<file path="src/rtl/ram_arbiter_pkg.sv">
// rtl/ram_arbiter_pkg.sv - state/port encodings and round-robin pick for ram_arbiter
package ram_arbiter_pkg;

  typedef enum logic [1:0] {
    ST_IDLE  = 2'd0,
    ST_GNT_A = 2'd1,
    ST_GNT_B = 2'd2
  } state_e;

  typedef enum logic {
    PORT_A = 1'b0,
    PORT_B = 1'b1
  } port_e;

  // A port just granted is masked so a request still held through its grant
  // cycle is not served twice.
  function automatic state_e next_state(input logic a_req, input logic b_req,
                                        input state_e cur, input port_e last);
    logic a_p;
    logic b_p;
    state_e nxt;
    a_p = a_req && (cur != ST_GNT_A);
    b_p = b_req && (cur != ST_GNT_B);
    nxt = ST_IDLE;
    if (a_p && b_p) begin
      nxt = (last == PORT_A) ? ST_GNT_B : ST_GNT_A;
    end else if (a_p) begin
      nxt = ST_GNT_A;
    end else if (b_p) begin
      nxt = ST_GNT_B;
    end
    return nxt;
  endfunction

endpackage

</file>
<file path="src/rtl/ram_arbiter.sv">
// rtl/ram_arbiter.sv - round-robin two-port front end for a single-port async-read RAM
module ram_arbiter
  import ram_arbiter_pkg::*;
#(
  parameter int N = 8,
  parameter int M = 8
) (
  input  logic         clk,
  input  logic         rst,
  input  logic         a_req,
  input  logic         a_we,
  input  logic [M-1:0] a_addr,
  input  logic [N-1:0] a_wdata,
  output logic         a_gnt,
  output logic [N-1:0] a_rdata,
  output logic         a_rvalid,
  input  logic         b_req,
  input  logic         b_we,
  input  logic [M-1:0] b_addr,
  input  logic [N-1:0] b_wdata,
  output logic         b_gnt,
  output logic [N-1:0] b_rdata,
  output logic         b_rvalid,
  output logic [M-1:0] ram_addr,
  output logic [N-1:0] ram_datain,
  output logic         ram_we,
  input  logic [N-1:0] ram_dataout
);

  state_e       state_q, state_d;
  port_e        last_q, last_d;
  logic [N-1:0] a_rdata_q, b_rdata_q;
  logic         a_rvalid_q, b_rvalid_q;

  always_comb begin
    state_d = next_state(a_req, b_req, state_q, last_q);
    case (state_q)
      ST_GNT_A: last_d = PORT_A;
      ST_GNT_B: last_d = PORT_B;
      default:  last_d = last_q;
    endcase
  end

  always_comb begin
    ram_addr   = '0;
    ram_datain = '0;
    ram_we     = 1'b0;
    a_gnt      = 1'b0;
    b_gnt      = 1'b0;
    case (state_q)
      ST_GNT_A: begin
        ram_addr   = a_addr;
        ram_datain = a_wdata;
        ram_we     = a_we & ~rst;
        a_gnt      = 1'b1;
      end
      ST_GNT_B: begin
        ram_addr   = b_addr;
        ram_datain = b_wdata;
        ram_we     = b_we & ~rst;
        b_gnt      = 1'b1;
      end
      default: ;
    endcase
  end

  always_ff @(posedge clk) begin
    if (rst) begin
      state_q    <= ST_IDLE;
      last_q     <= PORT_B;
      a_rdata_q  <= '0;
      b_rdata_q  <= '0;
      a_rvalid_q <= 1'b0;
      b_rvalid_q <= 1'b0;
    end else begin
      state_q    <= state_d;
      last_q     <= last_d;
      a_rvalid_q <= (state_q == ST_GNT_A) && !a_we;
      b_rvalid_q <= (state_q == ST_GNT_B) && !b_we;
      // Read data is captured only for reads; writes leave it untouched.
      if ((state_q == ST_GNT_A) && !a_we) a_rdata_q <= ram_dataout;
      if ((state_q == ST_GNT_B) && !b_we) b_rdata_q <= ram_dataout;
    end
  end

  assign a_rdata  = a_rdata_q;
  assign b_rdata  = b_rdata_q;
  assign a_rvalid = a_rvalid_q;
  assign b_rvalid = b_rvalid_q;

endmodule

</file>
<file path="config.mk">
export PLATFORM = asap7
export DESIGN_NAME = ram_arbiter
export DESIGN_NICKNAME = d
export VERILOG_FILES = /design/src/rtl/ram_arbiter_pkg.sv /design/src/rtl/ram_arbiter.sv
export SDC_FILE = /design/constraint.sdc
export NUM_CORES = 1
export LEC_CHECK = 0
export BUFFER_PORTS_ARGS = -buffer_cell BUFx3_ASAP7_75t_R
export CORE_AREA = 1 1 9.6 5.6
export CORNER = WC
export CTS_BUF_LIST = BUFx4_ASAP7_75t_R
export DETAILED_ROUTE_END_ITERATION = 8
export DIE_AREA = 0 0 10.6 6.6
export PLACE_DENSITY_LB_ADDON = 0.05
export RECOVER_POWER = 100
export SLEW_MARGIN = 20
export SYNTH_ARGS = -nofsm -noshare
export SYNTH_HDL_FRONTEND = slang
export SYNTH_SLANG_ARGS = --single-unit
</file>
<file path="constraint.sdc">
# times in ps, capacitances in fF
create_clock -name clk -period 596 [get_ports clk]
set_input_delay 119.2 -clock clk [delete_from_list [all_inputs] [get_ports clk]]
set_output_delay 119.2 -clock clk [all_outputs]
set_load 1 [all_outputs]
</file>
Word-level counts from Yosys, hierarchy flattened
Index checks and enable logic that the tools add are counted.
Cells by class
  add/sub/neg operators: 0
  $mul: 0
  div/mod/pow operators: 0
  $lt $le $gt $ge: 0
  equal/unequal tests: 4
  shift operators: 0
  muxes and demuxes: 10
  bitwise logic cells: 3
  reductions and logical operators: 8
Operators with widths (count)
  $pmux 8 s2: 2
  $mux 2: 4
  $logic_and 1x1->1: 5
  $pmux 1 s2: 2
  $and 1x1->1: 2
  $eq 2x1->1 const B: 1
  $eq 2x2->1 const B: 1
  $logic_not 1->1: 2
  $mux 1: 2
  $ne 2x1->1 const B: 1
  $ne 2x2->1 const B: 1
  $reduce_bool 2->1: 1
  $not 1->1: 1
Word-level totals
  register bits after elaboration: 21
  bits in latches: 0
  bits in writable memories: 0
  memory bits (read-only): 0
  input bits: 46
  word-level logic and storage cells: 31
  memories: 0

Longest topological paths before layout
Gate-level depths: netlist of run 1.
  depth after elaboration: 5
  depth in mapped cells: 6

Least setup slack after synthesis of run 1
OpenSTA, ideal clock, no wires.
  kind: reg-to-output
  start: register state_q[1]
  end: output port ram_addr[0]
  arrival: 272.4 ps
  required time: 476.8 ps
  setup slack: 204.4 ps
  cell stages (with the launch flop): 5
  path buffers: 2
  cell sequence: DFFHQNx1 BUFx3 AND2x4 BUFx3 AO22x2
Between the ends
  cells in the longest elaborated chain, start to end: 2
  elaborated cells on any way between the ends: 3
  classes of those cells: eq/ne (2); mux (1)
Ends and longest elaborated chain
  from (decl): line ram_arbiter.sv:30  | state_e state_q, state_d;
  from (signal assigned): line ram_arbiter.sv:76  | state_q <= state_d;
  $eq 2x2->1 or $eq 2x1->1 (tied branches): line ram_arbiter.sv:50  | case (state_q)
  $pmux 8 s2 *: line ram_arbiter.sv:50
  to (decl): line ram_arbiter.sv:24  | output logic [M-1:0] ram_addr,
Mark *: on every way between the ends. The rest lies on a longest branch, timed or not.

Final worst setup path of run 1
  start: register state_q[1]
  end: output port ram_datain[0]
Between the ends
  cells in the longest elaborated chain, start to end: 2
  elaborated cells on any way between the ends: 3
  classes of those cells: eq/ne (2); mux (1)
Ends and longest elaborated chain
  $eq 2x2->1 or $eq 2x1->1 (tied branches): line ram_arbiter.sv:50
  $pmux 8 s2 *: line ram_arbiter.sv:50
  to (decl): line ram_arbiter.sv:25  | output logic [N-1:0] ram_datain,
Marked as above.

==> impl_summary.md, run 1 <==
Outcome
The flow ran to the end, and the final reports show no timing, DRC or antenna violations.

Clock tree
The H-tree depth is 1. The total clock buffers created by CTS is 3. After clock tree synthesis, the clock-pin slew on the worst setup and hold paths is about 34 ps. The hold-fix buffer count after cts is 0. The TritonCTS clock tree is done. The clock net sink count is 21. In this run the clock root is driven by a BUFx4. The clock latency on the worst-skew pair is roughly 74 ps. The count of instances resized after the clock tree is built is 0. The setup fix buffers added after clock tree synthesis is 0. The largest buffer count on any clock path is 2.

Global route
The via count of the first global-routing pass is approximately 1600. The largest net degree at the start of global routing is 22. The first global-routing pass estimated 691 um of wire. Global routing consumed, over all layers together, 7.86% of the routing resources. The global-route congestion overflow total is 0.

STA
Based on the critical path, the design can be clocked at up to roughly 1.8 GHz. Setup repair after global routing left no endpoint under its margin. Across all setup checks in the final design, the least slack found is 39.5 ps. The setup TNS is 0 ps. For the pin with the worst max-slew slack, the measured transition is 129 ps. The final hold violation count is 0. The number of pins with negative max-slew slack in the final report is 0. Measured against its own limit, the worst slew margin works out to around three fifths. Counting I/O delays and the setup requirement, the final critical path takes 556 ps. Setup violations remaining at the end of the flow were counted as 0. On the final layout, the worst hold slack is 65.2 ps. Of the available clock period, the critical path in the final layout requires 93.4%. Clock skew on the completed layout was measured at 2.46 ps.

Cells and area
The repair_antennas step left the layout with diodes totalling 0. The net total in the final layout is between 200 and 250. Relative to the synthesized area, the layout overhead comes to 29.7%. Leaving out fill and tap cells, the most frequent cell in the layout is BUFx3. In the layout the commonest cells are BUFx3, BUFx2, INVx1. The proportion of layout cells with a drive suffix above 1 is 57.9%.

Logic synthesis
Counting every net in the synthesized netlist gives roughly 190. The register bit total from synthesis is 21. For this run, asynchronously set or reset flops after synthesis account for 0%.

In the synthesized netlist the dominant register cell turns out to be DFFHQNx1. The netlist area before placement is around 18 sq um. Synthesis handed over a netlist of around 140 instances. The count of yosys warnings during synthesis is 1. Sequential elements use 34.5% of the synthesized area. Counting distinct cell types in the post-synthesis netlist gives 23.

The synthesized area per cell is 0.126 sq um.

Worst setup path
The largest individual stage delay along the critical path comes from the cell DFFHQNx1. The worst endpoint data arrival time is around 440 ps. The kind of end point of the critical path is an output pin. The worst flop-to-flop path endpoint is b_rdata[4]. The worst setup path is of the reg -> out kind. The startpoint identified for the worst register-to-register timing path is state_q[1].

The number of cells on the worst reg-to-reg path is 3. The maximum cell stage delay along the critical path is 121 ps. Walking the worst path, the cells encountered are INVx1 > AND2x2 > AO22x1 > BUFx2. For the worst setup path, the data required time is 477 ps.

The setup slack of the worst register-to-register path is 228 ps. STA classifies the critical path startpoint as a flop. Along the worst path, the maximum fanout reaches 17.

Placed design
The count of input and output buffers is 82. At the end of routability-driven placement, the weighted congestion stood at 0.528. Before CTS, the worst setup slack after placement is 145 ps. The post-detailed-placement half-perimeter wirelength is 366 um.

Floorplanning
The initial core utilization is between 40% and 50%. The die outline height is 6.60 um. The number of ports placed on the die boundary is 83. The horizontal extent of the die is 10.6 um. The floorplan row count is 16. The area of the die is 70.0 sq um. The floorplan core area is approximately 37 sq um.

Job
Across the run, the number of max-cap violations was 0.

Detailed routing
In the routed layout, each cell is associated on average with a via count of 6.58. The starting DRC count in detailed routing is 53. The total number of vias is between 1500 and 2000.

The remaining routing DRC violations is 0. Dividing the detail-routed wire length by the instance count gives 1.88 um. The routed design has between 400 and 500 um of wire. The detailed-router iteration count before antenna repair is 2. The remaining antenna violation count after routing is 0.

Hold path
The worst hold path terminates at state_q[0]. The cell depth of the worst min-delay path is 2. The path class of the tightest hold or removal check is in -> reg.

The worst hold path begins at a_req.

Power
The switching power total is 0.0000191 W. In this run the static leakage power is 317 nW. The internal power of the cells totals 0.0000566 W. The worst-case IR drop observed on VDD is 0.000828 V. The completed layout was analyzed and its total power is 0.0000760 W.

For this design the ratio of total power to cell area is 3300 mW/mm^2. The switching part of the total is 25.1%. Per report_power, the clock group accounts for 25.4% of the total. Per report_power, the combinational group accounts for 26.8% of the total.

The share of power burned in registers is 47.8%.
-- cell usage after synthesis (2+ instances only) --
cell      count  area [sq um]
INVx1        23          1.01
DFFHQNx1     21          6.12
OA211x2      15          1.75
OR4x1        15          1.53
BUFx3        11         0.962
AO22x2        9          1.31
BUFx6f        8          1.17
AND3x1        7         0.612
AO22x1        7         0.919
BUFx2         7         0.510
AND2x2        2         0.175
AND2x4        2         0.292
INVx2         2         0.117
OA21x2        2         0.204
OAI21x1       2         0.233
-- power groups by stage --
stage | Sequential (W) | Combinational [W] | Clock (W)
floorplan | 0.0000373 | 0.0000139 | 0
global placement | 0.0000376 | 0.0000218 | 0
detailed placement | 0.0000377 | 0.0000220 | 0
CTS | 0.0000364 | 0.0000221 | 0.0000196
global route | 0.0000364 | 0.0000213 | 0.0000206
finish | 0.0000363 | 0.0000203 | 0.0000193
-- final cells by class --
| cell class | count | area [sq um] |
|---|---|---|
| tap | 32 | 0.933 |
| timing repair buffer | 84 | 6.87 |
| sequential | 21 | 6.12 |
| multi-input combinational | 68 | 7.57 |
| fill | 229 | 13.9 |
| inverter | 25 | 1.11 |
| clock buffer | 4 | 0.408 |
-- how the worst max path moves through the flow --
stage               startpoint            end  slack, ps  cells after the start
floorplan           state_q[1]    ram_addr[0]        204                      4
CTS                 state_q[0]  ram_datain[0]         57                      4
global route        state_q[1]  ram_datain[2]         24                      4
global placement    state_q[0]  ram_datain[0]        153                      4
detailed placement  state_q[0]  ram_datain[0]        145                      4
finish              state_q[1]  ram_datain[0]         40                      4
-- critical path: cells and delay by family (launching register included) --
kind / cells / cell delay (ps)
flip-flops: 1 / 121
buffers and inverters: 2 / 107
AND/OR/NAND/NOR: 1 / 81
AO/OA/AOI/OAI: 1 / 52
-- per-layer routing --
metal  wire (um)  global-route usage (%)  share of wire [%]
M2           142                    15.1                 32
M3           184                    14.1                 42
M4            47                    4.12                 11
M5            66                    5.93                 15
M6             0                       0                  0
M7             0                       0                  0
-- cells by family (layout without fill, tap and decap cells) --
logic type | count (synthesis) | in the layout | share of synthesized area, %
fa+ha+maj | 1 | 1 | 0.740
compound gates | 37 | 37 | 26.0
simple gates | 30 | 30 | 16.8
buf+inv | 52 | 113 | 21.9
flops | 21 | 21 | 34.5
-- stage by stage --
| step | cell area [sq um] | cells | util, % |
|---|---|---|---|
| final | 23.0 | 234 | 62.4 |
| after floorplan | 17.7 | 141 | - |
| after global placement | 23.2 | 230 | 63.1 |
| after global routing | 23.0 | 234 | 62.4 |
| after detailed placement | 23.2 | 230 | 63.1 |
| after CTS | 23.6 | 234 | 64.2 |
-- registers in the layout (all words and copies together), names as in the netlist --
name and flops:
state_q 2, last_q 1, a_rdata 8, a_rvalid 1, b_rdata 8, b_rvalid 1
(Power assumes the default switching activity.)
==> inputs of run 2 (changes only) <==
==> constraint.sdc (replaced) <==
# times in ps, capacitances in fF
create_clock -name clk -period 640 [get_ports clk]
set_input_delay 32 -clock clk [delete_from_list [all_inputs] [get_ports clk]]
set_output_delay 32 -clock clk [all_outputs]
set_load 1 [all_outputs]
==> impl_summary.md, run 2 (synthesis results as in run 1) <==
Clock tree
The clock latency on the worst-skew pair is around 74 ps. The H-tree depth is 1. TritonCTS built the clock tree. The largest buffer count on any clock path is 2. For this design, the sink count on the clock tree is 21. The buffer cell driving the clock tree root is BUFx4. After clock tree synthesis, the clock-pin slew on the worst setup and hold paths is around 34 ps. Buffers added to address setup during post-CTS repair amount to 0.

The total clock buffers created by CTS is 3.

Worst setup path
The start point of the critical path is state_q[1]. Walking the worst path, the cells encountered are INVx1 > AND2x2 > AO22x1 > BUFx3. The number of cells on the critical path is 4. For the worst flop-to-flop path, the logic depth is 3. Among cell families on the critical path, the largest total delay comes from flip-flops. The endpoint identified for the worst register-to-register timing path is b_rdata[6]. The cell type of the slowest stage on the worst timing path is DFFHQNx1. Of all nets on the critical path, the largest fanout is 17.

STA classifies the critical path endpoint as an output pin. The maximum cell stage delay along the critical path is 153 ps. The setup slack of the worst register-to-register path is around 230 ps. The endpoint of the most critical setup path is ram_addr[4]. The critical register-to-register path startpoint is state_q[1]. STA classifies the critical path startpoint as a flop. Data on the critical path is required at its endpoint by 608 ps. The critical setup path kind is reg -> out. The number of buffers and inverters on the critical path is 2.

At the worst endpoint, the arrival time is roughly 480 ps.

STA
The number of pins with negative max-slew slack in the final report is 0. Of the available clock period, the critical path in the final layout requires 80.3%. Across the routed clock network, the largest skew measured is 2.55 ps. The post-layout minimum cycle time is 514 ps.

In this run the tightest slew margin relative to its limit is 38.7%. Setup violations remaining at the end of the flow were counted as 0. The peak clock frequency supported by timing is 1.95 GHz.

The final hold violation count came to 0. The final worst hold slack is 3.17 ps. Setup repair after global routing left no endpoint under its margin. The transition time at the pin with the least slew margin is 196 ps. The setup TNS is 0 ps.

Global route
The via count of the first global-routing pass came to 1592. Global routing finished with a remaining overflow of 0. In the global route stage, overall resource usage came out at 8.18%. Entering global routing, the biggest net connects 23 pins. The first global-routing pass estimated 707 um of wire.

Floorplanning
The die outline height is 6.60 um. The number of ports placed on the die boundary is 83. The horizontal extent of the die is 10.6 um.

The initial core utilization is 48.1%. The area of the die is around 70 sq um. The floorplan core area is 36.9 sq um. The floorplan has 16 rows.

Detailed routing
The remaining routing DRC violations is 0. The count of nets left with antenna violations once routing finished came out at 0. For this block, the routed nets add up to between 400 and 500 um of wire.

The detailed-router iteration count before antenna repair is 3. The starting DRC count in detailed routing is 74. The number of vias per cell is approximately 6.8. The final route contains around 1600 vias.

The routed length per placed instance is 1.97 um.

Placed design
The post-detailed-placement half-perimeter wirelength is 374 um. Input and output buffers added on the ports amount to a little over 80. The final weighted congestion of routability-driven global placement is 0.539.

Hold path
The worst min-delay path category is in -> reg.

Cells and area
The net total in the final layout is 250. The top cell types in the final layout, fill and taps aside, are BUFx3, BUFx2, INVx1. The synthesis-to-finish area growth is 30.0%.

In the final layout, the share of cells above drive strength 1 is 57.6%. The antenna diode count is 0. The leading cell type in the layout, fill and taps excluded is BUFx3.

Power
Power spread over the standard cell area amounts to 3070 mW/mm^2. The worst IR drop on VDD is 0.000826 V. In this run the static leakage power is 318 nW.

Outcome
The run finished with clean final reports.

Job
The max-capacitance violation count is 0.
-- run 2: worst reg2reg max path, delay by kind of cell, from the launching register on --
family / cells / stage delay, ps
flops: 1 / 146
simple gates: 1 / 95
buf+inv: 1 / 93
compound gates: 1 / 61
-- run 2: layout make-up --
type,count,area [sq um]
Sequential cell,21,6.12
Clock buffer,4,0.408
Multi-Input combinational cell,68,7.57
Inverter,25,1.09
Fill cell,239,13.8
Tap cell,32,0.933
Timing Repair Buffer,85,6.94
-- run 2: through the flow --
step	instances	cell area, sq um	setup WS, ps	total power (W)	util, %
6_report	235	23.1	126	0.0000709	62.6
5_1_grt	235	23.1	109	0.0000734	62.6
4_1_cts	235	23.7	170	0.0000729	64.4
3_5_place_dp	228	23.1	258	0.0000555	62.7
3_3_place_gp	228	23.1	267	0.0000552	62.7
2_1_floorplan	141	17.7	336	0.0000477	-
-- run 2: repair_timing --
item	4_1_cts	5_1_grt
hold buffers	3	0
gates resized for setup	0	0
hold endpoints to repair	3	0
-- run 2: where the power goes --
group | switching [W] | internal [W] | total [W]
sequential | 0.00000125 | 0.0000327 | 0.0000340
clock | 0.00000917 | 0.00000880 | 0.0000180
combinational | 0.00000737 | 0.0000113 | 0.0000189
total | 0.0000178 | 0.0000528 | 0.0000709
-- run 2: worst min path at each step --
stage	startpoint	to	slack (ps)	cells past startpoint
final	a_req	state_q[0]	3	3
after global routing	a_req	state_q[0]	0.7	3
after CTS	a_req	state_q[0]	2	3
after detailed placement	a_req	state_q[0]	61	2
after global placement	a_req	state_q[0]	62	2
after floorplan	a_req	state_q[0]	35	1
-- run 2: routing by layer --
metal,routed length (um),track usage (%),up-vias
M4,52,4.52,70
M2,147,15.1,790
M6,0,0,0
M1,-,-,606
M3,199,15.4,131
M7,0,0,-
M5,63,5.68,0
==> inputs of run 3 (changes only) <==
--- a/config.mk
+++ b/config.mk
@@ -6,11 +6,11 @@
 export NUM_CORES = 1
 export LEC_CHECK = 0
 export BUFFER_PORTS_ARGS = -buffer_cell BUFx3_ASAP7_75t_R
-export CORE_AREA = 1 1 9.6 5.6
+export CORE_AREA = 1 1 10.3 5.9
 export CORNER = WC
 export CTS_BUF_LIST = BUFx4_ASAP7_75t_R
 export DETAILED_ROUTE_END_ITERATION = 8
-export DIE_AREA = 0 0 10.6 6.6
+export DIE_AREA = 0 0 11.3 6.9
 export PLACE_DENSITY_LB_ADDON = 0.05
 export RECOVER_POWER = 100
 export SLEW_MARGIN = 20
==> constraint.sdc (replaced) <==
# times in ps, capacitances in fF
create_clock -name clk -period 450 [get_ports clk]
set_input_delay 22.5 -clock clk [delete_from_list [all_inputs] [get_ports clk]]
set_output_delay 22.5 -clock clk [all_outputs]
set_load 1 [all_outputs]
==> impl_summary.md, run 3 (synthesis results as in run 1) <==
Detailed routing
The M4 wire length is about 88 um. After detailed routing, the number of remaining DRC violations is 0. For this block, the initial DRC count from the detailed router was 35. The remaining antenna violation count after routing is 0. In the routed layout, each cell is associated on average with a via count of 6.30. Wires add up to 429 um. The detailed-router iteration count before antenna repair is 2. The routed length per placed instance is 1.78 um. The M2 wire length is between 150 and 200 um.

The M3 wirelength from detailed routing is roughly 150 um. The total number of vias is 1519.

Cells and area
Once layout is complete, the cells apart from fillers number 241. The flip-flop and latch area is slightly above 6 sq um. The library cell used most frequently in the layout, excluding fill and tap cells, is BUFx3. The repair_antennas step left the layout with diodes totalling 0. Cells fill approximately 56% of the core in the end. After filler insertion, the fill cell instance count of the layout stands at 249. Summing all multi-input logic gate instances after layout gives 7.63 sq um. The synthesis-to-finish area growth is 32.6%. The library cells used most frequently in the layout, excluding fill and tap cells, are BUFx3, BUFx2, INVx1. The post-route netlist has 56.5% of its cells at a drive strength greater than 1. The final layout contains 254 nets.

Floorplanning
The floorplan row count is 17. The floorplan step set the die height to 6.90 um. The area of the die is 78.0 sq um.

The number of ports placed on the die boundary is 83. The initial core utilization is a little over two fifths. In this run the standard cell core region covers 42.4 sq um.

The horizontal extent of the die is 11.3 um.

Clock tree
Buffers added to address setup during post-CTS repair amount to 0. In this run the number of H-tree levels came out at 1. The cell sitting at the root of the clock tree is a BUFx4. The clock net sink count is 21. The clock latency on the worst-skew pair is between 70 and 80 ps.

The TritonCTS clock tree is done. After clock tree synthesis, the clock-pin slew on the worst setup and hold paths is 33 ps. The clock passes through at most 2 buffers.

The total clock buffers created by CTS is 3.

Global route
The global-route usage over all layers is 6.35%. The global-route congestion overflow total is 0. The via count of the first global-routing pass is 1370. The first global-routing pass estimated 647 um of wire. The largest net degree at the start of global routing is 23.

STA
Headroom to the max-slew limit came out at 40.2%. Of the available clock period, the critical path in the final layout requires 89.8%. The setup TNS is 0 ps. The count of endpoints failing setup in the final report is 0.

At the pin with the least slew margin, the transition time is 191 ps. On the final layout, the worst clock skew is 2.43 ps. For this run, the top clock speed supported by timing is 2.47 GHz. Setup repair after global routing left no endpoint under its margin. The number of pins with negative max-slew slack in the final report is 0.

Counting I/O delays and the setup requirement, the final critical path takes around 400 ps. The final hold violation count came to 0.

Worst setup path
STA classifies the critical path startpoint as a flop. The critical-path maximum fanout is 17. The critical path required time is about 430 ps. For the worst setup path, the data arrival time is 382 ps. STA classifies the critical path endpoint as an output pin. The critical path in this run is classified as reg -> out.

Placed design
The post-placement cell count is between 200 and 250. The post-detailed-placement half-perimeter wirelength is 339 um. The final weighted congestion of routability-driven global placement is 0.483. The count of buffers added on input and output ports is 82.

Power
For this design the ratio of total power to cell area is 4270 mW/mm^2. In this run the static leakage power is between 300 and 400 nW. The worst IR drop on VDD is 0.00158 V.

Job
The max-capacitance violation count is 0.

Outcome
The flow ran to the end, and the final reports show no timing, DRC or antenna violations.

Hold path
In this run the worst hold path is classified as in -> reg.
## run 3: cell types whose count changed in the layout (fill, tap and decap cells not counted)
cell | before | now
BUFx3 | 51 | 55
AND2x2 | 4 | 2
AO22x1 | 11 | 15
AO22x2 | 5 | 1
AND2x4 | 0 | 2
## run 3: metrics by stage
| step | total power (W) | hold slack [ps] | setup slack (ps) | area [sq um] |
|---|---|---|---|---|
| after floorplan | 0.0000677 | 25.4 | 146 | 17.7 |
| after global placement | 0.0000788 | 51.7 | 141 | 23.3 |
| after detailed placement | 0.0000790 | 51.7 | 139 | 23.3 |
| after CTS | 0.000103 | 10.9 | 71.7 | 24.1 |
| after global routing | 0.000104 | 11.2 | 30.5 | 23.5 |
| final | 0.000101 | 12.5 | 45.8 | 23.5 |
## run 3: where the power goes
group | total [W] | leakage (nW) | internal, W | switching [W]
registers | 0.0000476 | 55.7 | 0.0000466 | 0.000000935
logic | 0.0000281 | 264 | 0.0000166 | 0.0000112
clock network | 0.0000249 | 6.60 | 0.0000125 | 0.0000124
total | 0.000101 | 326 | 0.0000757 | 0.0000245
## run 3: layout make-up
| type | instances | share of cell area [%] |
|---|---|---|
| clock buffer | 4 | 1.73 |
| inverter | 25 | 4.65 |
| multi-input combinational | 68 | 32.4 |
| sequential | 21 | 26.0 |
| tap | 34 | 4.21 |
| timing repair buffer | 89 | 31.0 |
## run 3: what timing repair did
item                      in CTS  in global routing
resized for setup              0                  0
hold buffers                   5                  0
hold endpoints to repair       3                  0
## run 3: worst max-delay path, cell delays in order, from the launching register on
cell and delay (ps):
DFFHQNx1 102, INVx1 69, AND2x4 62, AO22x1 44, BUFx3 27
## run 3: path summary, 6_finish.rpt
| path | slack [ps] | depth (start not counted) | endpoint | start |
|---|---|---|---|---|
| max | 46 | 4 | ram_addr[1] | state_q[1] |
| min | 13 | 3 | state_q[1] | b_req |
| max reg2reg | 105 | 3 | a_rdata[7] | state_q[0] |
| min reg2reg | 115 | 2 | b_rdata[3] | b_rdata[3] |
## run 3: per-layer routing
metal	global-route usage, %	share of wire [%]
M7	0	0
M6	0	0
M5	2.45	5.8
M4	4.37	21
M3	9.65	36
M2	15.2	38
